--- src/rtl/spi_arb_pkg.sv ---
// Shared types and constants for the SPI master arbiter.
// Provides the sequencer state enum, field widths and timer sizing.
package spi_arb_pkg;

  typedef enum logic [2:0] {
    IDLE,
    SETUP,
    START,
    BUSY,
    FINISH
  } state_e;

  localparam int MODE_W = 2;
  localparam int DATA_W = 8;

  // Timer counts 0..timeout-1, so clog2 bits suffice.
  function automatic int timer_w(input int timeout);
    return $clog2(timeout);
  endfunction

endpackage

--- src/rtl/spi_arbiter_rr.sv ---
// Combinational round-robin arbiter for any shared master.
// Ports: req_i, last_i (previous winner) -> gnt_o (one-hot), idx_o.
module rr_arbiter #(
  parameter int N = 4
) (
  input  logic [N-1:0]         req_i,
  input  logic [$clog2(N)-1:0] last_i,
  output logic [N-1:0]         gnt_o,
  output logic [$clog2(N)-1:0] idx_o
);

  localparam int IW = $clog2(N);

  int            c;
  logic [IW-1:0] ci;
  logic          found;

  // Search starts one past the last winner and wraps.
  always_comb begin
    gnt_o = '0;
    idx_o = '0;
    found = 1'b0;
    c     = 0;
    ci    = '0;
    for (int i = 1; i <= N; i++) begin
      c  = (int'(last_i) + i) % N;
      ci = IW'(c);
      if (!found && req_i[ci]) begin
        found     = 1'b1;
        gnt_o[ci] = 1'b1;
        idx_o     = ci;
      end
    end
  end

endmodule

--- src/rtl/spi_arbiter.sv ---
// Round-robin sequencer sharing one SPI master among N_REQ requesters.
// Ports: req/req_mode/req_din in, rsp_valid/dout/err out, cs_n, m_* master side.
module spi_arbiter
  import spi_arb_pkg::*;
#(
  parameter int N_REQ   = 4,
  parameter int TIMEOUT = 64
) (
  input  logic                    clk,
  input  logic                    rst_n,
  input  logic [N_REQ-1:0]        req_i,
  input  logic [MODE_W*N_REQ-1:0] req_mode_i,
  input  logic [DATA_W*N_REQ-1:0] req_din_i,
  output logic [N_REQ-1:0]        rsp_valid_o,
  output logic [DATA_W-1:0]       rsp_dout_o,
  output logic                    rsp_err_o,
  output logic [N_REQ-1:0]        cs_n_o,
  output logic                    m_start_o,
  output logic [MODE_W-1:0]       m_mode_o,
  output logic [DATA_W-1:0]       m_din_o,
  input  logic [DATA_W-1:0]       m_dout_i,
  input  logic                    m_done_i
);

  localparam int IW = $clog2(N_REQ);
  localparam int TW = timer_w(TIMEOUT);
  localparam logic [TW-1:0] T_LAST = TW'(TIMEOUT - 1);

  state_e              state_q, state_d;
  logic [IW-1:0]       idx_q, idx_d;
  logic [IW-1:0]       last_q, last_d;
  logic [TW-1:0]       timer_q, timer_d;
  logic                err_q, err_d;
  logic [N_REQ-1:0]    cs_n_q, cs_n_d;
  logic [N_REQ-1:0]    vld_q, vld_d;
  logic [DATA_W-1:0]   dout_q, dout_d;
  logic [MODE_W-1:0]   mode_q, mode_d;
  logic [DATA_W-1:0]   din_q, din_d;

  logic [N_REQ-1:0]    win_gnt;
  logic [IW-1:0]       win_idx;

  rr_arbiter #(.N(N_REQ)) u_rr (
    .req_i  (req_i),
    .last_i (last_q),
    .gnt_o  (win_gnt),
    .idx_o  (win_idx)
  );

  always_comb begin
    state_d = state_q;
    idx_d   = idx_q;
    last_d  = last_q;
    timer_d = timer_q;
    err_d   = err_q;
    cs_n_d  = cs_n_q;
    vld_d   = vld_q;
    dout_d  = dout_q;
    mode_d  = mode_q;
    din_d   = din_q;
    unique case (state_q)
      IDLE: begin
        if (|req_i) begin
          idx_d   = win_idx;
          cs_n_d  = ~win_gnt;
          mode_d  = req_mode_i[int'(win_idx)*MODE_W +: MODE_W];
          din_d   = req_din_i[int'(win_idx)*DATA_W +: DATA_W];
          state_d = SETUP;
        end
      end
      SETUP: state_d = START;
      START: begin
        timer_d = '0;
        state_d = BUSY;
      end
      BUSY: begin
        // Done takes priority over a coincident timeout.
        if (m_done_i) begin
          dout_d        = m_dout_i;
          err_d         = 1'b0;
          vld_d         = '0;
          vld_d[idx_q]  = 1'b1;
          state_d       = FINISH;
        end else if (timer_q == T_LAST) begin
          dout_d        = '0;
          err_d         = 1'b1;
          vld_d         = '0;
          vld_d[idx_q]  = 1'b1;
          state_d       = FINISH;
        end else begin
          timer_d = timer_q + 1'b1;
        end
      end
      FINISH: begin
        vld_d   = '0;
        err_d   = 1'b0;
        cs_n_d  = '1;
        last_d  = idx_q;
        state_d = IDLE;
      end
      default: state_d = IDLE;
    endcase
  end

  always_ff @(posedge clk or negedge rst_n) begin
    if (!rst_n) begin
      state_q <= IDLE;
      idx_q   <= '0;
      last_q  <= IW'(N_REQ - 1);
      timer_q <= '0;
      err_q   <= 1'b0;
      cs_n_q  <= '1;
      vld_q   <= '0;
      dout_q  <= '0;
      mode_q  <= '0;
      din_q   <= '0;
    end else begin
      state_q <= state_d;
      idx_q   <= idx_d;
      last_q  <= last_d;
      timer_q <= timer_d;
      err_q   <= err_d;
      cs_n_q  <= cs_n_d;
      vld_q   <= vld_d;
      dout_q  <= dout_d;
      mode_q  <= mode_d;
      din_q   <= din_d;
    end
  end

  assign m_start_o   = (state_q == START);
  assign rsp_valid_o = vld_q;
  assign rsp_dout_o  = dout_q;
  assign rsp_err_o   = err_q;
  assign cs_n_o      = cs_n_q;
  assign m_mode_o    = mode_q;
  assign m_din_o     = din_q;

endmodule
--- config.mk ---
export PLATFORM = asap7
export DESIGN_NAME = spi_arbiter
export DESIGN_NICKNAME = d
export VERILOG_FILES = /design/src/rtl/spi_arb_pkg.sv /design/src/rtl/spi_arbiter_rr.sv /design/src/rtl/spi_arbiter.sv
export SDC_FILE = /design/constraint.sdc
export NUM_CORES = 1
export LEC_CHECK = 0
export ABC_AREA = 1
export BUFFER_PORTS_ARGS = -buffer_cell BUFx4_ASAP7_75t_R
export CAP_MARGIN = 20
export CELL_PAD_IN_SITES_DETAIL_PLACEMENT = 1
export CELL_PAD_IN_SITES_GLOBAL_PLACEMENT = 2
export CORE_MARGIN = 1.5
export CORE_UTILIZATION = 25
export CORNER = TC
export DETAILED_ROUTE_END_ITERATION = 16
export PLACE_DENSITY = 0.62
export SETUP_SLACK_MARGIN = 15.0
export SLEW_MARGIN = 20
export SYNTH_ARGS = -nofsm -noshare
export SYNTH_HDL_FRONTEND = slang
export SYNTH_HIERARCHICAL = 1
export SYNTH_MINIMUM_KEEP_SIZE = 0
export SYNTH_SLANG_ARGS = --single-unit
--- constraint.sdc ---
# times in ps, capacitances in fF
create_clock -name clk -period 1120 [get_ports clk]
set_clock_uncertainty 5 [all_clocks]
set_input_delay 168 -clock clk [delete_from_list [all_inputs] [get_ports clk]]
set_output_delay 168 -clock clk [all_outputs]
set_load 2 [all_outputs]
--- asap7_excerpts/config.mk ---
# From asap7/config.mk (excerpt)
# The design's config.mk overrides what is set with ?=.
export DONT_USE_CELLS          = *x1p*_ASAP7* *xp*_ASAP7*
export DONT_USE_CELLS          += SDF* ICG*
export MIN_ROUTING_LAYER       ?= M2
export MIN_CLK_ROUTING_LAYER   ?= M4
export MAX_ROUTING_LAYER       ?= M7
--- asap7_excerpts/tech.lef ---
# From asap7/lef/asap7_tech_1x_201209.lef (excerpt)
LAYER M1
  TYPE ROUTING ;
  DIRECTION VERTICAL ;
  PITCH 0.036 ;
  WIDTH 0.018 ;
END M1
LAYER M2
  TYPE ROUTING ;
  DIRECTION HORIZONTAL ;
  WIDTH 0.018 ;
  PITCH 0.045 0.036 ;
END M2
LAYER M3
  TYPE ROUTING ;
  DIRECTION VERTICAL ;
  PITCH 0.036 ;
  WIDTH 0.018 ;
END M3
LAYER M4
  TYPE ROUTING ;
  DIRECTION HORIZONTAL ;
  PITCH 0.048 ;
  WIDTH 0.024 ;
END M4
LAYER M5
  TYPE ROUTING ;
  DIRECTION VERTICAL ;
  PITCH 0.048 ;
  WIDTH 0.024 ;
END M5
LAYER M6
  TYPE ROUTING ;
  DIRECTION HORIZONTAL ;
  PITCH 0.064 ;
  WIDTH 0.032 ;
END M6
LAYER M7
  TYPE ROUTING ;
  DIRECTION VERTICAL ;
  PITCH 0.064 ;
  WIDTH 0.032 ;
  TYPE ROUTING ;
  DIRECTION VERTICAL ;
END M7
# From asap7/lef/asap7sc7p5t_28_R_1x_220121a.lef (excerpt)
SITE asap7sc7p5t
  CLASS CORE ;
  SIZE 0.054 BY 0.270 ;
END asap7sc7p5t
--- asap7_excerpts/setRC.tcl ---
# From asap7/setRC.tcl (excerpt)
# Resistance in kohm and capacitance in fF, per um of wire. Final timing uses extracted values instead.
set_layer_rc -layer M2 -resistance 4.62311E-02 -capacitance 1.84542E-01
set_layer_rc -layer M3 -resistance 3.63251E-02 -capacitance 1.53955E-01
set_layer_rc -layer M4 -resistance 2.03083E-02 -capacitance 1.89434E-01
set_layer_rc -layer M5 -resistance 1.93005E-02 -capacitance 1.71593E-01
set_layer_rc -layer M6 -resistance 1.18619E-02 -capacitance 1.76146E-01
set_layer_rc -layer M7 -resistance 1.25311E-02 -capacitance 1.47030E-01
set_wire_rc -signal -resistance 3.23151E-02 -capacitance 1.73323E-01
set_wire_rc -clock -resistance 5.13971E-02 -capacitance 1.44549E-01
--- asap7_excerpts/cells.lib ---
/* An excerpt, not the whole library; the values are those that the flow read. It holds, for a
   selection of cell families, the type with the most total area after synthesis of run 1. Some
   cells of the worst setup path after layout of run 1 are included. Some of that path's arcs have
   their delay table, in full. Further tables are examples, with their first few index points only.
   Units and nominal conditions, the same in each file, are given once. Other cells, attributes and
   tables are omitted. */
/* asap7/lib/NLDM/asap7sc7p5t_AO_RVT_TT_nldm_211120.lib.gz */
library (asap7sc7p5t_AO_RVT_TT_nldm_211120) {
  delay_model : table_lookup;
  capacitive_load_unit (1,ff);
  leakage_power_unit : "1pW";
  time_unit : "1ps";
  voltage_unit : "1V";
  nom_temperature : 25;
  nom_voltage : 0.7;
  operating_conditions (PVT_0P7V_25C) {
    process : 1;
    temperature : 25;
    voltage : 0.7;
  }
  lu_table_template (delay_template_7x7_x1) {
    variable_1 : input_net_transition;
    variable_2 : total_output_net_capacitance;
  }
  cell (AOI21x1_ASAP7_75t_R) {
    area : 0.11664;
    leakage_power () {
      value : 126.959;
    }
    pin (Y) {
      direction : output;
      function : "(!A1 * !B) + (!A2 * !B)";
      timing () {
        related_pin : "A1";
        timing_sense : negative_unate;
        timing_type : combinational;
        cell_fall (delay_template_7x7_x1) {
          index_1 ("5, 10, 20, 40, 80, 160, 320");
          index_2 ("0.36, 0.72, 1.44, 2.88, 5.76, 11.52, 23.04");
          values ( \
            "6.9247, 8.00895, 10.1289, 14.2799, 22.5099, 38.838, 71.5147", \
            "8.50124, 9.59464, 11.6793, 15.8575, 24.0835, 40.409, 73.1227", \
            "10.8871, 12.3065, 14.8763, 19.2206, 27.3657, 43.7184, 76.4218", \
            "13.9507, 15.9235, 19.3821, 25.0564, 34.2292, 50.5157, 82.9706", \
            "17.9599, 20.5863, 25.2465, 32.6864, 45.0458, 64.0724, 96.4819", \
            "23.1879, 26.6457, 32.806, 42.8356, 59.5936, 84.6131, 123.871", \
            "29.6373, 34.2868, 42.3219, 55.9951, 78.002, 112.476, 164.129" \
          );
        }
      }
    }
    pin (A1) {
      direction : input;
      capacitance : 1.11252;
    }
    pin (A2) {
      direction : input;
      capacitance : 0.963289;
    }
    pin (B) {
      direction : input;
      capacitance : 1.13437;
    }
  }
}
/* asap7/lib/NLDM/asap7sc7p5t_OA_RVT_TT_nldm_211120.lib.gz */
library (asap7sc7p5t_OA_RVT_TT_nldm_211120) {
  cell (OAI21x1_ASAP7_75t_R) {
    area : 0.11664;
    leakage_power () {
      value : 140.085;
    }
    pin (Y) {
      direction : output;
      function : "(!A1 * !A2) + (!B)";
    }
    pin (A1) {
      direction : input;
      capacitance : 1.1124;
    }
    pin (A2) {
      direction : input;
      capacitance : 0.952497;
    }
    pin (B) {
      direction : input;
      capacitance : 1.25069;
    }
  }
}
/* asap7/lib/NLDM/asap7sc7p5t_SEQ_RVT_TT_nldm_220123.lib */
library (asap7sc7p5t_SEQ_RVT_TT_nldm_220123) {
  power_lut_template (passive_power_template_7x1) {
    variable_1 : input_transition_time;
  }
  cell (DFFASRHQNx1_ASAP7_75t_R) {
    area : 0.37908;
    leakage_power () {
      value : 288.555;
    }
    pin (QN) {
      direction : output;
      function : "IQN";
    }
    pin (CLK) {
      direction : input;
      capacitance : 0.462899;
      internal_power () {
        when : "(!D * !RESETN * !SETN * !QN)";
        rise_power (passive_power_template_7x1) {
          index_1 ("5, 10");
          values ( \
            "0.267014, 0.264108" \
          );
        }
      }
    }
    pin (D) {
      direction : input;
      capacitance : 0.561679;
    }
    pin (RESETN) {
      direction : input;
      capacitance : 0.73979;
    }
    pin (SETN) {
      direction : input;
      capacitance : 1.07945;
    }
    ff (IQN,IQNN) {
      clear : "!SETN";
      clocked_on : "CLK";
      next_state : "!D";
      preset : "!RESETN";
    }
  }
}
/* asap7/lib/NLDM/asap7sc7p5t_SIMPLE_RVT_TT_nldm_211120.lib.gz */
library (asap7sc7p5t_SIMPLE_RVT_TT_nldm_211120) {
  lu_table_template (delay_template_7x7_x1) {
    variable_1 : input_net_transition;
    variable_2 : total_output_net_capacitance;
  }
  cell (NAND2x1_ASAP7_75t_R) {
    area : 0.08748;
    leakage_power () {
      value : 91.2355;
    }
    pin (Y) {
      direction : output;
      function : "(!A) + (!B)";
    }
    pin (A) {
      direction : input;
      capacitance : 0.990183;
    }
    pin (B) {
      direction : input;
      capacitance : 0.990331;
    }
  }
  cell (NOR2x2_ASAP7_75t_R) {
    area : 0.1458;
    pin (Y) {
      direction : output;
      function : "(!A * !B)";
      timing () {
        related_pin : "B";
        timing_sense : negative_unate;
        timing_type : combinational;
        cell_fall (delay_template_7x7_x1) {
          index_1 ("5, 10, 20, 40, 80, 160, 320");
          index_2 ("1.44, 2.88, 5.76, 11.52, 23.04, 46.08, 92.16");
          values ( \
            "7.57852, 10.0167, 14.8267, 24.2517, 43.0262, 80.4816, 155.398", \
            "9.17407, 11.6296, 16.5004, 25.9813, 44.7766, 82.1907, 157.094", \
            "11.8038, 14.945, 20.0166, 29.4381, 48.2054, 85.619, 160.568", \
            "15.4181, 19.7415, 26.3428, 36.6075, 55.2911, 92.6431, 167.442", \
            "20.3562, 26.1443, 35.2838, 48.8873, 69.9344, 107.437, 181.927", \
            "27.1927, 35.0518, 47.4939, 66.1956, 94.2054, 136.107, 210.979", \
            "36.7279, 47.3142, 63.9741, 89.743, 127.333, 184.934, 269.099" \
          );
        }
      }
    }
    pin (A) {
      direction : input;
      capacitance : 1.93079;
    }
    pin (B) {
      direction : input;
      capacitance : 2.05083;
    }
  }
}
Cells and area after synthesis of run 1, for the excerpt's cell types
- cells by type (cell ; number ; area (um^2)):
    DFFASRHQNx1 ; 40 ; 15.163
    OAI21x1 ; 35 ; 4.082
    NAND2x1 ; 42 ; 3.674
    AOI21x1 ; 27 ; 3.149
    NOR2x2 ; 4 ; 0.583
    other types (22) ; 207 ; 18.196
    total ; 355 ; 44.848

Cell delays on the worst setup path of the routed design of run 1
Extracted parasitics: loads include the wires, and delays are computed at the effective capacitance, not at the whole load.
- kind: reg-to-reg
- launch clock arrival: 56.3 ps
- arcs (cell ; arc ; edges ; input wire delay (ps) ; input transition (ps) ; fanout ; load (fF) ; cell delay (ps)):
    DFFASRHQNx1 ; CLK -> QN ; rise -> fall ; 0.0 ; 23.7 ; 1 ; 0.66 ; 58.0
    INVx1 ; A -> Y ; fall -> rise ; 0.0 ; 20.2 ; 19 ; 18.16 ; 78.1
    XOR2x1 ; A -> Y ; rise -> rise ; 5.7 ; 173.4 ; 3 ; 3.88 ; 55.2
    OAI21x1 ; B -> Y ; rise -> fall ; 0.4 ; 61.3 ; 1 ; 0.99 ; 20.0
    NAND2x1 ; A -> Y ; fall -> rise ; 0.1 ; 21.7 ; 5 ; 7.64 ; 43.2
    NOR2x2 ; B -> Y ; rise -> fall ; 1.5 ; 77.5 ; 6 ; 8.26 ; 39.8
    NAND2x1 ; B -> Y ; fall -> rise ; 1.5 ; 48.6 ; 1 ; 1.23 ; 22.7
    AOI21x1 ; A1 -> Y ; rise -> fall ; 0.1 ; 26.5 ; 21 ; 13.57 ; 49.5
    INVx1 ; A -> Y ; fall -> rise ; 4.5 ; 95.6 ; 21 ; 14.85 ; 95.2
    OA21x2 ; A1 -> Y ; rise -> rise ; 2.6 ; 147.8 ; 1 ; 1.59 ; 48.3
    AOI21x1 ; B -> Y ; rise -> fall ; 0.2 ; 16.4 ; 1 ; 1.11 ; 11.1
    OAI21x1 ; A2 -> Y ; fall -> rise ; 0.1 ; 33.2 ; 1 ; 0.66 ; 16.2
- data arrival time: 610.6 ps
- required time: 1151.5 ps
- setup slack: 541.0 ps

==> PnR_summary.wiki, run 1 <==
{| class="wikitable"
! Metric !! Value
|-
| Status || finished, final reports clean
|-
| Floorplan die height || 16.39 um
|-
| Average vias per placed instance || 5.542
|-
| Number of fill cells || 1050
|-
| Post-CTS Hold Buffers || 0
|-
| Total of warnings raised by yosys || 33
|-
| GRT Residual Overflow || 0
|-
| Final wirelength || 1009 um
|-
| Category of the worst setup path launch point || flop
|-
| Detailed-routing iteration count for the pre-antenna-repair pass || 3
|-
| Path type of the worst min-delay path || reg -> reg
|-
| TNS Setup || 0 ps
|-
| Final Wtd Congestion || ~0.52
|-
| Std-Cell Core Area || roughly 180 um2
|-
| H-tree depth || 2
|-
| Post-CTS setup-driven buffer insertion count || 0
|-
| Unique cell type count in the Yosys netlist || 27
|-
| CTS tree || done
|-
| Worst Max-Slew Pin Slew || 173.6 ps
|-
| Post-route DRC || 0
|-
| Clock-pin slew on the worst setup and hold paths || 24 ps
|-
| # nets final || 526
|-
| Critical path class || reg -> reg
|-
| Cell at the root of the clock tree || BUFx4
|-
| Reported leakage power || 0.04055 uW
|-
| IR Drop Worst-Case VDD || 0.9491 mV
|-
| RSZ-0062 raised after global routing || no
|-
| Maximum clock path buffer count || 2
|-
| Number of buffer cells added on primary ports || 82
|-
| Placement Rows || 49
|-
| DIE WIDTH || 16.39 um
|-
| Synthesis-to-layout area growth || 27.76%
|-
| Library cell with the largest summed area after synthesis || DFFASRHQNx1
|-
| Die area || approximately 270 um2
|-
| Most instantiated flip-flop cell in the synthesis netlist || DFFASRHQNx1
|-
| Number of top-level design ports || 83
|-
| Final period demand of the worst path || between 500 and 600 ps
|-
| GR Util All Layers || 4.742%
|-
| HPWL Detailed || just over 800 um
|-
| Post-synthesis cell area || 44.85 um2
|-
| Routed wl M4 || 65 um
|-
| Max_slew headroom || 45.74%
|-
| Register area share after synthesis || 33.81%
|-
| Largest net degree at the start of global routing || 41
|-
| Required time at the worst-slack endpoint || 1152 ps
|-
| Resize count post-CTS || 0
|-
| Synth top area share || 33.81%
|-
| M3 routed wirelength || 463 um
|-
| Share of layout cells above drive strength 1 || 30.30%
|-
| Signal arrival time at the worst endpoint || 611 ps
|-
| Count of antenna-violating nets left after detailed routing || 0
|-
| Number of sinks on the clock net || 40
|-
| Maximum frequency from static timing analysis || 1727 MHz
|-
| Number of buffers created by CTS || 5
|-
| Global-route wire length before repair || 1635 um
|-
| Pwr per Cell Area || between 5000 and 6000 nW/um2
|-
| Max Slew Vio Count || 0
|-
| Total of max-cap violations || 0
|-
| Routed wire per std cell || 1.770 um
|-
| Mean instance size in the synthesized netlist || 0.1263 um2
|-
| Via count || 3159
|-
| Crit path setup slack, layout || 541.0 ps
|-
| Insertion delay to the later sink of the worst-skew pair || 56 ps
|-
| Instance count of the mapped netlist || 355
|-
| Iteration-0 DRC Markers || 50
|-
| Cell types with the largest area share after synthesis || DFFASRHQNx1, OAI21x1, NAND2x1
|-
| Critical-path maximum fanout || 21
|-
| Starting utilization of the core area || 25.42%
|-
| Worst slack at placement || between 500 and 600 ps
|-
| Share of the core filled with cells || 32.47%
|-
| Period Utilization, post-route || 51.70%
|-
| Share of synthesized flip-flops with an asynchronous set or reset || 100.0%
|-
| Worst setup EP type || flop
|-
| Via count of the first global-routing pass || ~3300
|-
| Yosys reg bits || 40
|-
| Count of final hold-check violations || 0
|-
| Detailed-routing wirelength on M2 || 410 um
|-
| Final setup vio count || 0
|-
| Worst hold slack across all endpoints || between 40 and 50 ps
|-
| Number of diodes || 0
|}
## cells by family (layout without fill, tap and decap cells)
family / Yosys count / in the layout / share of synthesized area (%)
other: 1 / 40 / 0.09753
and+or+nand+nor: 120 / 120 / 27.05
DFF: 40 / 40 / 33.81
buffers and inverters: 84 / 162 / 11.15
xor gates and xnor gates: 2 / 2 / 0.7477
AOI/OAI and AO/OA: 108 / 108 / 27.15
## synthesized netlist by cell type (all sizes together) (6+ instances only)
master	number
NAND3	13
NOR2	32
NAND2	47
OA21	21
INV	70
BUF	14
AO21	15
DFFASRHQN	40
OAI22	9
OAI21	35
AOI21	27
AND3	6
AND2	18
## cell type report
type / count / area (um2) / share of cell area, %
multi-input combinational: 230 / 24.64 / 43.00
sequential: 40 / 15.16 / 26.46
timing repair buffer: 84 / 8.661 / 15.11
inverter: 70 / 3.135 / 5.471
tap: 98 / 2.858 / 4.987
tie: 40 / 1.750 / 3.053
clock buffer: 8 / 1.094 / 1.908
## layer usage
| layer | GRT usage (%) | vias to the layer above |
|---|---|---|
| M6 | 0 | 0 |
| M1 | - | 1311 |
| M4 | 1.589 | 52 |
| M5 | 1.980 | 2 |
| M7 | 0 | - |
| M2 | 10.48 | 1676 |
| M3 | 9.138 | 118 |
## placed cells by master, fill, tap and decap left out, types with 2 or more instances in the layout
cell         count
AOI21x1         27
NAND3x1         13
OA21x2          21
AND3x1           6
NOR2x1          28
NAND2x2          5
NOR2x2           4
BUFx6f           2
NAND2x1         42
TIEHIx1         40
BUFx10           2
NOR3x1           2
OAI21x1         35
AND2x2          18
OAI22x1          9
AO21x1          15
BUFx4           87
DFFASRHQNx1     40
INVx1           68
## state kept, by name, indices dropped and copies added (netlist names)
name         cells
state_q          3
rsp_dout_o       8
idx_q            2
last_q           2
m_mode_o         2
rsp_err_o        1
m_din_o          8
timer_q          6
cs_n_o           4
rsp_valid_o      4
## power by group
group / switching [uW] / leakage, uW / internal, uW
registers: 12.2 / 0.00662 / 61.7
logic: 138 / 0.0325 / 97.8
clock network: 14.5 / 0.00145 / 18.5
total: 165 / 0.0405 / 178
## worst paths after layout
check | startpoint | to | slack (ps) | cells after the start
worst max-delay path | last_q[0] | m_din_o[5] | 541 | 11
worst min-delay path | rsp_dout_o[3] | rsp_dout_o[3] | 50 | 1
worst max register to register | last_q[0] | m_din_o[5] | 541 | 11
worst min register to register | rsp_dout_o[3] | rsp_dout_o[3] | 50 | 1
max in group asynchronous | rst_n | cs_n_o[1] | 929 | 1
min in group asynchronous | rst_n | timer_q[0] | 122 | 1
## per-stage QoR
step / power (uW) / cells / cell area (um2)
after CTS: 348.3 / 570 / 57.30
after global placement: 312.4 / 560 / 55.91
after detailed placement: 315.2 / 562 / 56.21
after floorplan: 280.0 / 394 / 46.55
final: 342.6 / 570 / 57.30
after global routing: 361.6 / 570 / 57.30
## worst max-delay path: stages, from the launching register on
cell and delay (ps):
DFFASRHQNx1 58, INVx1 78, XOR2x1 55, OAI21x1 20
NAND2x1 43, NOR2x2 40, NAND2x1 23, AOI21x1 50
INVx1 95, OA21x2 48, AOI21x1 11, OAI21x1 16
(Power assumes the default switching activity.)
==> inputs of run 2 (changes only) <==
- clock period: 1120 -> 600 ps (I/O delays scaled with it)
==> PnR_summary.wiki, run 2 (synthesis gave the netlist of run 1 again) <==
{| class="wikitable"
! Metric !! Value
|-
| Number of top-level design ports || 83 (unchanged)
|-
| Required time at the worst-slack endpoint || 633 ps (was 1152 ps)
|-
| Most common cell after layout, fill and taps aside || BUFx4 (unchanged)
|-
| Average vias per placed instance || 5.588 (was 5.542)
|-
| Final Wtd Congestion || 0.5203 (was 0.5234)
|-
| Final period demand of the worst path || 514.1 ps (was 579.0 ps)
|-
| Placement Rows || 49 (unchanged)
|-
| Number of cells in the finished layout apart from fillers || 571 (was 570)
|-
| Worst Max-Slew Pin Slew || 175.4 ps (was 173.6 ps)
|-
| Post-CTS setup-driven buffer insertion count || 0 (unchanged)
|-
| Number of buffers created by CTS || 5 (unchanged)
|-
| Global-route wire length before repair || 1643 um (was 1635 um)
|-
| Post-route DRC || 0 (unchanged)
|-
| M3 routed wirelength || 457 um (was 463 um)
|-
| Final wirelength || 1017 um (was 1009 um)
|-
| Status || finished, final reports clean (unchanged)
|-
| Number of buffer cells added on primary ports || 82 (unchanged)
|-
| GRT Residual Overflow || 0 (unchanged)
|-
| Clock-pin slew on the worst setup and hold paths || 24 ps (about the same)
|-
| HPWL Detailed || 833.5 um (was 822.3 um)
|-
| Max_slew headroom || 45.19% (was 45.74%)
|-
| Routed wire per std cell || 1.781 um (was 1.770 um)
|-
| GR Util All Layers || 4.778% (was 4.742%)
|-
| Post-route cell area || 57.15 um2 (was 57.30 um2)
|-
| Top sig layer || M5
|-
| Period Utilization, post-route || 85.68% (was 51.70%)
|-
| Category of the worst setup path launch point || flop (unchanged)
|-
| Reported leakage power || 0.04025 uW (was 0.04055 uW)
|-
| Maximum clock path buffer count || 2 (unchanged)
|-
| Std-Cell Core Area || 176.5 um2 (unchanged)
|-
| IR Drop Worst-Case VDD || 2.210 mV (was 0.9491 mV)
|-
| CTS tree || done (unchanged)
|-
| Final setup vio count || 0 (unchanged)
|-
| Die area || 268.7 um2 (unchanged)
|-
| Via count of the first global-routing pass || 3262 (was 3260)
|-
| # nets final || 527 (was 526)
|-
| Max Slew Vio Count || 0 (unchanged)
|-
| Routed wl M4 || 71 um (was 65 um)
|-
| Maximum frequency from static timing analysis || 1945 MHz (was 1727 MHz)
|-
| Count of final hold-check violations || 0 (unchanged)
|-
| Post-CTS Hold Buffers || 0 (unchanged)
|-
| H-tree depth || 2 (unchanged)
|-
| Number of diodes || 0 (unchanged)
|-
| Signal arrival time at the worst endpoint || 547 ps (was 611 ps)
|-
| Critical-path maximum fanout || 19 (was 21)
|-
| Overall power consumption || 633.6 uW (was 342.6 uW)
|-
| RSZ-0062 raised after global routing || no (unchanged)
|-
| TNS Setup || 0 ps (unchanged)
|-
| Count of antenna-violating nets left after detailed routing || 0 (unchanged)
|-
| Startpoint of the most critical setup path || last_q[0] (unchanged)
|-
| Share of layout cells above drive strength 1 || 30.44% (was 30.30%)
|-
| Largest net degree at the start of global routing || 41 (unchanged)
|-
| Iteration-0 DRC Markers || 38 (was 50)
|-
| Resize count post-CTS || 0 (unchanged)
|-
| Detailed-routing iteration count for the pre-antenna-repair pass || 4 (was 3)
|-
| Post-placement cell count || 563 (was 562)
|-
| Total of max-cap violations || 0 (unchanged)
|-
| Most frequent cells in the layout || BUFx4, INVx1, NAND2x1 (unchanged)
|-
| DIE WIDTH || 16.39 um (unchanged)
|-
| Path type of the worst min-delay path || in -> async (was reg -> reg)
|-
| Worst setup EP type || flop (unchanged)
|-
| Via count || 3191 (was 3159)
|-
| Synthesis-to-layout area growth || 27.44% (was 27.76%)
|-
| Detailed-routing wirelength on M2 || 408 um (was 410 um)
|-
| Floorplan die height || 16.39 um (unchanged)
|-
| Pwr per Cell Area || 11090 nW/um2 (was 5980 nW/um2)
|-
| Critical path class || reg -> reg (unchanged)
|-
| Cell at the root of the clock tree || BUFx4 (unchanged)
|-
| Crit path setup slack, layout || 85.91 ps (was 541.0 ps)
|-
| Cell area reported after detailed placement || 56.29 um2 (was 56.21 um2)
|-
| Insertion delay to the later sink of the worst-skew pair || 59 ps (was 56 ps)
|-
| Number of sinks on the clock net || 40 (unchanged)
|-
| Starting utilization of the core area || 25.42% (unchanged)
|-
| R2R Path Start || last_q[0] (unchanged)
|-
| Worst slack at placement || 84.43 ps (was 509.6 ps)
|}
-- run 2: changes by cell type in the layout (fill, tap and decap cells not counted) --
cell | previous run | this run
BUFx3 | 0 | 1
BUFx8 | 1 | 0
BUFx2 | 0 | 1
INVx3 | 1 | 2
BUFx10 | 2 | 1
-- run 2: path summary, 6_finish.rpt --
| check | to | slack [ps] | cells past startpoint |
|---|---|---|---|
| worst max-delay path | m_din_o[6] | 86 | 10 |
| worst min-delay path | timer_q[1] | 42 | 1 |
| worst max register to register | m_din_o[6] | 86 | 10 |
| worst min register to register | rsp_dout_o[6] | 50 | 1 |
| max in group asynchronous | last_q[1] | 489 | 1 |
| min in group clk | rsp_dout_o[6] | 50 | 1 |
-- run 2: area by class of cell --
type	count	area, um2
Timing Repair Buffer	85	8.748
Multi-Input combinational cell	230	24.64
Fill cell	1069	119.3
Tie cell	40	1.750
Sequential cell	40	15.16
Tap cell	98	2.858
Inverter	70	3.135
Clock buffer	7	0.7873
Clock inverter	1	0.07290
-- run 2: power by group --
| part | switching [uW] | internal, uW |
|---|---|---|
| Sequential | 23.1 | 115 |
| Combinational | 258 | 185 |
| Clock | 28.3 | 24.4 |
-- run 2: through the flow --
step,util (%),hold WS (ps)
after CTS,32.39,42.04
after floorplan,-,49.03
after global routing,32.39,40.63
final,32.39,41.71
after global placement,31.74,50.19
after detailed placement,31.90,51.40
-- run 2: worst max-delay path, stage by stage (launching register included) --
cell and delay, ps:
DFFASRHQNx1 58, INVx1 82, XOR2x1 54, OAI21x1 31, NAND2x2 32, NOR2x2 37
NAND3x1 28, NAND2x1 36, INVx1 78, AOI21x1 27, OAI21x1 16
-- run 2: layer usage --
metal	vias up	GRT usage, %
M7	-	0
M6	0	0
M5	0	2.269
M4	50	1.898
M3	124	8.980
M2	1703	10.31
M1	1314	-
==> inputs of run 3 (changes only) <==
- CORE_MARGIN: 1.5 -> 1
==> PnR_summary.wiki, run 3 (synthesis gave the netlist of run 1 again) <==
{| class="wikitable"
! Metric !! Value
|-
| R2R Path Start || last_q[0] (unchanged)
|-
| Average vias per placed instance || 5.565 (was 5.588)
|-
| Signal arrival time at the worst endpoint || 520 ps (was 547 ps)
|-
| Maximum frequency from static timing analysis || 2061 MHz (was 1945 MHz)
|-
| H-tree depth || 2 (unchanged)
|-
| Crit-path leading delay family || buffers and inverters (unchanged)
|-
| Pwr per Cell Area || 11020 nW/um2 (was 11090 nW/um2)
|-
| Worst setup EP type || flop (unchanged)
|-
| Status || finished, final reports clean (unchanged)
|-
| Number of buffer cells added on primary ports || 82 (unchanged)
|-
| GRT Residual Overflow || 0 (unchanged)
|-
| Relative contribution of combinational cells to total power || 70.4% (was 69.9%)
|-
| Final setup vio count || 0 (unchanged)
|-
| Resize count post-CTS || 0 (unchanged)
|-
| Required time at the worst-slack endpoint || 634 ps (was 633 ps)
|-
| Register-to-register path setup slack || 115 ps (was 86 ps)
|-
| Die area || 236.9 um2 (was 268.7 um2)
|-
| Total of max-cap violations || 0 (unchanged)
|-
| Post-CTS Hold Buffers || 0 (unchanged)
|-
| Routed wl M4 || 58 um (was 71 um)
|-
| Number of sinks on the clock net || 40 (unchanged)
|-
| Count of antenna-violating nets left after detailed routing || 0 (unchanged)
|-
| Number of top-level design ports || 83 (unchanged)
|-
| IR Drop Worst-Case VDD || 1.684 mV (was 2.210 mV)
|-
| Share of the core filled with cells || 32.40% (was 32.39%)
|-
| Final period demand of the worst path || 485.2 ps (was 514.1 ps)
|-
| Worst R2R Path Depth || 11 (was 10)
|-
| Clock-pin slew on the worst setup and hold paths || 26 ps (was 24 ps)
|-
| Maximum clock path buffer count || 2 (unchanged)
|-
| Switching pwr || 311.9 uW (was 309.4 uW)
|-
| TNS Setup || 0 ps (unchanged)
|-
| Floorplan die height || 15.39 um (was 16.39 um)
|-
| HPWL Detailed || 774.1 um (was 833.5 um)
|-
| Top sig layer || M5 (unchanged)
|-
| Insertion delay to the later sink of the worst-skew pair || 59 ps (about the same)
|-
| Reported leakage power || 0.04026 uW (was 0.04025 uW)
|-
| Largest net degree at the start of global routing || 41 (unchanged)
|-
| Final wirelength || 968 um (was 1017 um)
|-
| CTS tree || done (unchanged)
|-
| Via count of the first global-routing pass || 3350 (was 3262)
|-
| M3 routed wirelength || 445 um (was 457 um)
|-
| R2r endpoint || m_din_o[7] (was m_din_o[6])
|-
| Internal Pwr Total || 318.2 uW (was 324.1 uW)
|-
| Max_slew headroom || 47.89% (was 45.19%)
|-
| Largest stage delay on the critical path || 80 ps (was 82 ps)
|-
| Share of total power consumed by net switching || 49.50% (was 48.84%)
|-
| Via count || 3183 (was 3191)
|-
| Sequential share of power || 21.9% (was 21.8%)
|-
| Critical-path maximum fanout || 11 (was 19)
|-
| Startpoint of the most critical setup path || last_q[0] (unchanged)
|-
| Starting utilization of the core area || 25.42% (unchanged)
|-
| DIE WIDTH || 15.39 um (was 16.39 um)
|-
| Detailed-routing iteration count for the pre-antenna-repair pass || 2 (was 4)
|-
| Max Slew Vio Count || 0 (unchanged)
|-
| Worst Max-Slew Pin Slew || 166.8 ps (was 175.4 ps)
|-
| Post-CTS setup-driven buffer insertion count || 0 (unchanged)
|-
| Share of layout cells above drive strength 1 || 30.59% (was 30.44%)
|-
| Path type of the worst min-delay path || in -> async (unchanged)
|-
| Count of final hold-check violations || 0 (unchanged)
|-
| Combined buffer and inverter count along the critical path || 3 (was 2)
|-
| GR Util All Layers || 5.287% (was 4.778%)
|-
| Cell at the root of the clock tree || BUFx4 (unchanged)
|-
| Iteration-0 DRC Markers || 48 (was 38)
|-
| Final Wtd Congestion || 0.5141 (was 0.5203)
|-
| Period Utilization, post-route || 80.87% (was 85.68%)
|-
| Portion of total power attributed to the clock network || 7.7% (was 8.3%)
|-
| Number of fill cells || 1055 (was 1069)
|-
| Post-route DRC || 0 (unchanged)
|-
| Cell-by-cell listing of the critical path || INVx1, BUFx3, AND2x2, OAI21x1, NAND2x1, NOR2x2, NAND3x1, NAND2x1, INVx1, AOI21x1, OAI21x1 (was INVx1, XOR2x1, OAI21x1, NAND2x2, NOR2x2, NAND3x1, NAND2x1, INVx1, AOI21x1, OAI21x1)
|-
| Synthesis-to-layout area growth || 27.47% (was 27.44%)
|-
| Placement Rows || 49 (unchanged)
|-
| Routed wire per std cell || 1.692 um (was 1.781 um)
|-
| Number of diodes || 0 (unchanged)
|-
| Most common cell after layout, fill and taps aside || BUFx4 (unchanged)
|-
| # nets final || 528 (was 527)
|-
| Category of the worst setup path launch point || flop (unchanged)
|-
| RSZ-0062 raised after global routing || no (unchanged)
|-
| Critical path class || reg -> reg (unchanged)
|-
| Global-route wire length before repair || 1631 um (was 1643 um)
|-
| Cell at the slowest stage of the critical path || INVx1 (unchanged)
|-
| Std-Cell Core Area || 176.5 um2 (unchanged)
|-
| Detailed-routing wirelength on M2 || 394 um (was 408 um)
|-
| Most frequent cells in the layout || BUFx4, INVx1, NAND2x1 (unchanged)
|-
| Number of buffers created by CTS || 5 (unchanged)
|}
==> run 3: cell count changes in the layout (fill, tap and decap cells not counted) <==
cell,previous run,this run
BUFx3,1,2
INVx5,0,2
BUFx10,1,0
BUFx2,1,0
==> run 3: layer usage <==
layer,vias to the layer above,GRT usage [%]
M3,102,10.05
M2,1707,11.19
M7,-,0
M5,0,2.694
M1,1315,-
M4,59,2.054
M6,0,0
==> run 3: worst max-delay path by stage <==
stage,to,cells past startpoint
final,m_din_o[7],11
after detailed placement,m_din_o[0],11
after floorplan,m_din_o[2],13
after CTS,m_din_o[0],11
after global routing,m_din_o[0],11
after global placement,m_din_o[5],11
==> run 3: through the flow <==
step | instance area, um2 | instances | worst slack (ps) | total power, uW | hold slack [ps]
finish | 57.17 | 572 | 114.8 | 630.2 | 41.04
global route | 57.17 | 572 | 85.45 | 666.5 | 38.95
CTS | 57.17 | 572 | 109.6 | 641.3 | 39.93
detailed placement | 56.38 | 564 | 114.7 | 591.9 | 51.31
global placement | 56.09 | 562 | 120.8 | 587.3 | 50.46
floorplan | 46.55 | 394 | 213.2 | 522.7 | 49.03
==> run 3: cell type report <==
type	instances	area [um2]	area share, %
tie	40	1.750	3.060
sequential	40	15.16	26.52
clock buffer	5	0.5103	0.8926
multi-input combinational	230	24.64	43.10
inverter	70	3.135	5.483
clock inverter	3	0.2770	0.4846
timing repair buffer	86	8.835	15.46
tap	98	2.858	4.999
==> run 3: worst reg2reg max path: cells and delay by family, from the launching register on <==
kind	cells	stage delay (ps)
buffers and inverters	3	177
AND/OR/NAND/NOR	5	169
flip-flops	1	59
AO/OA/AOI/OAI	3	57
==> run 3: power by group through the flow <==
stage	combinational, uW	clock, uW	sequential, uW
finish	444	48.8	138
global route	472	53.6	140
CTS	452	51.0	138
detailed placement	451	0	141
global placement	447	0	141
floorplan	386	0	136
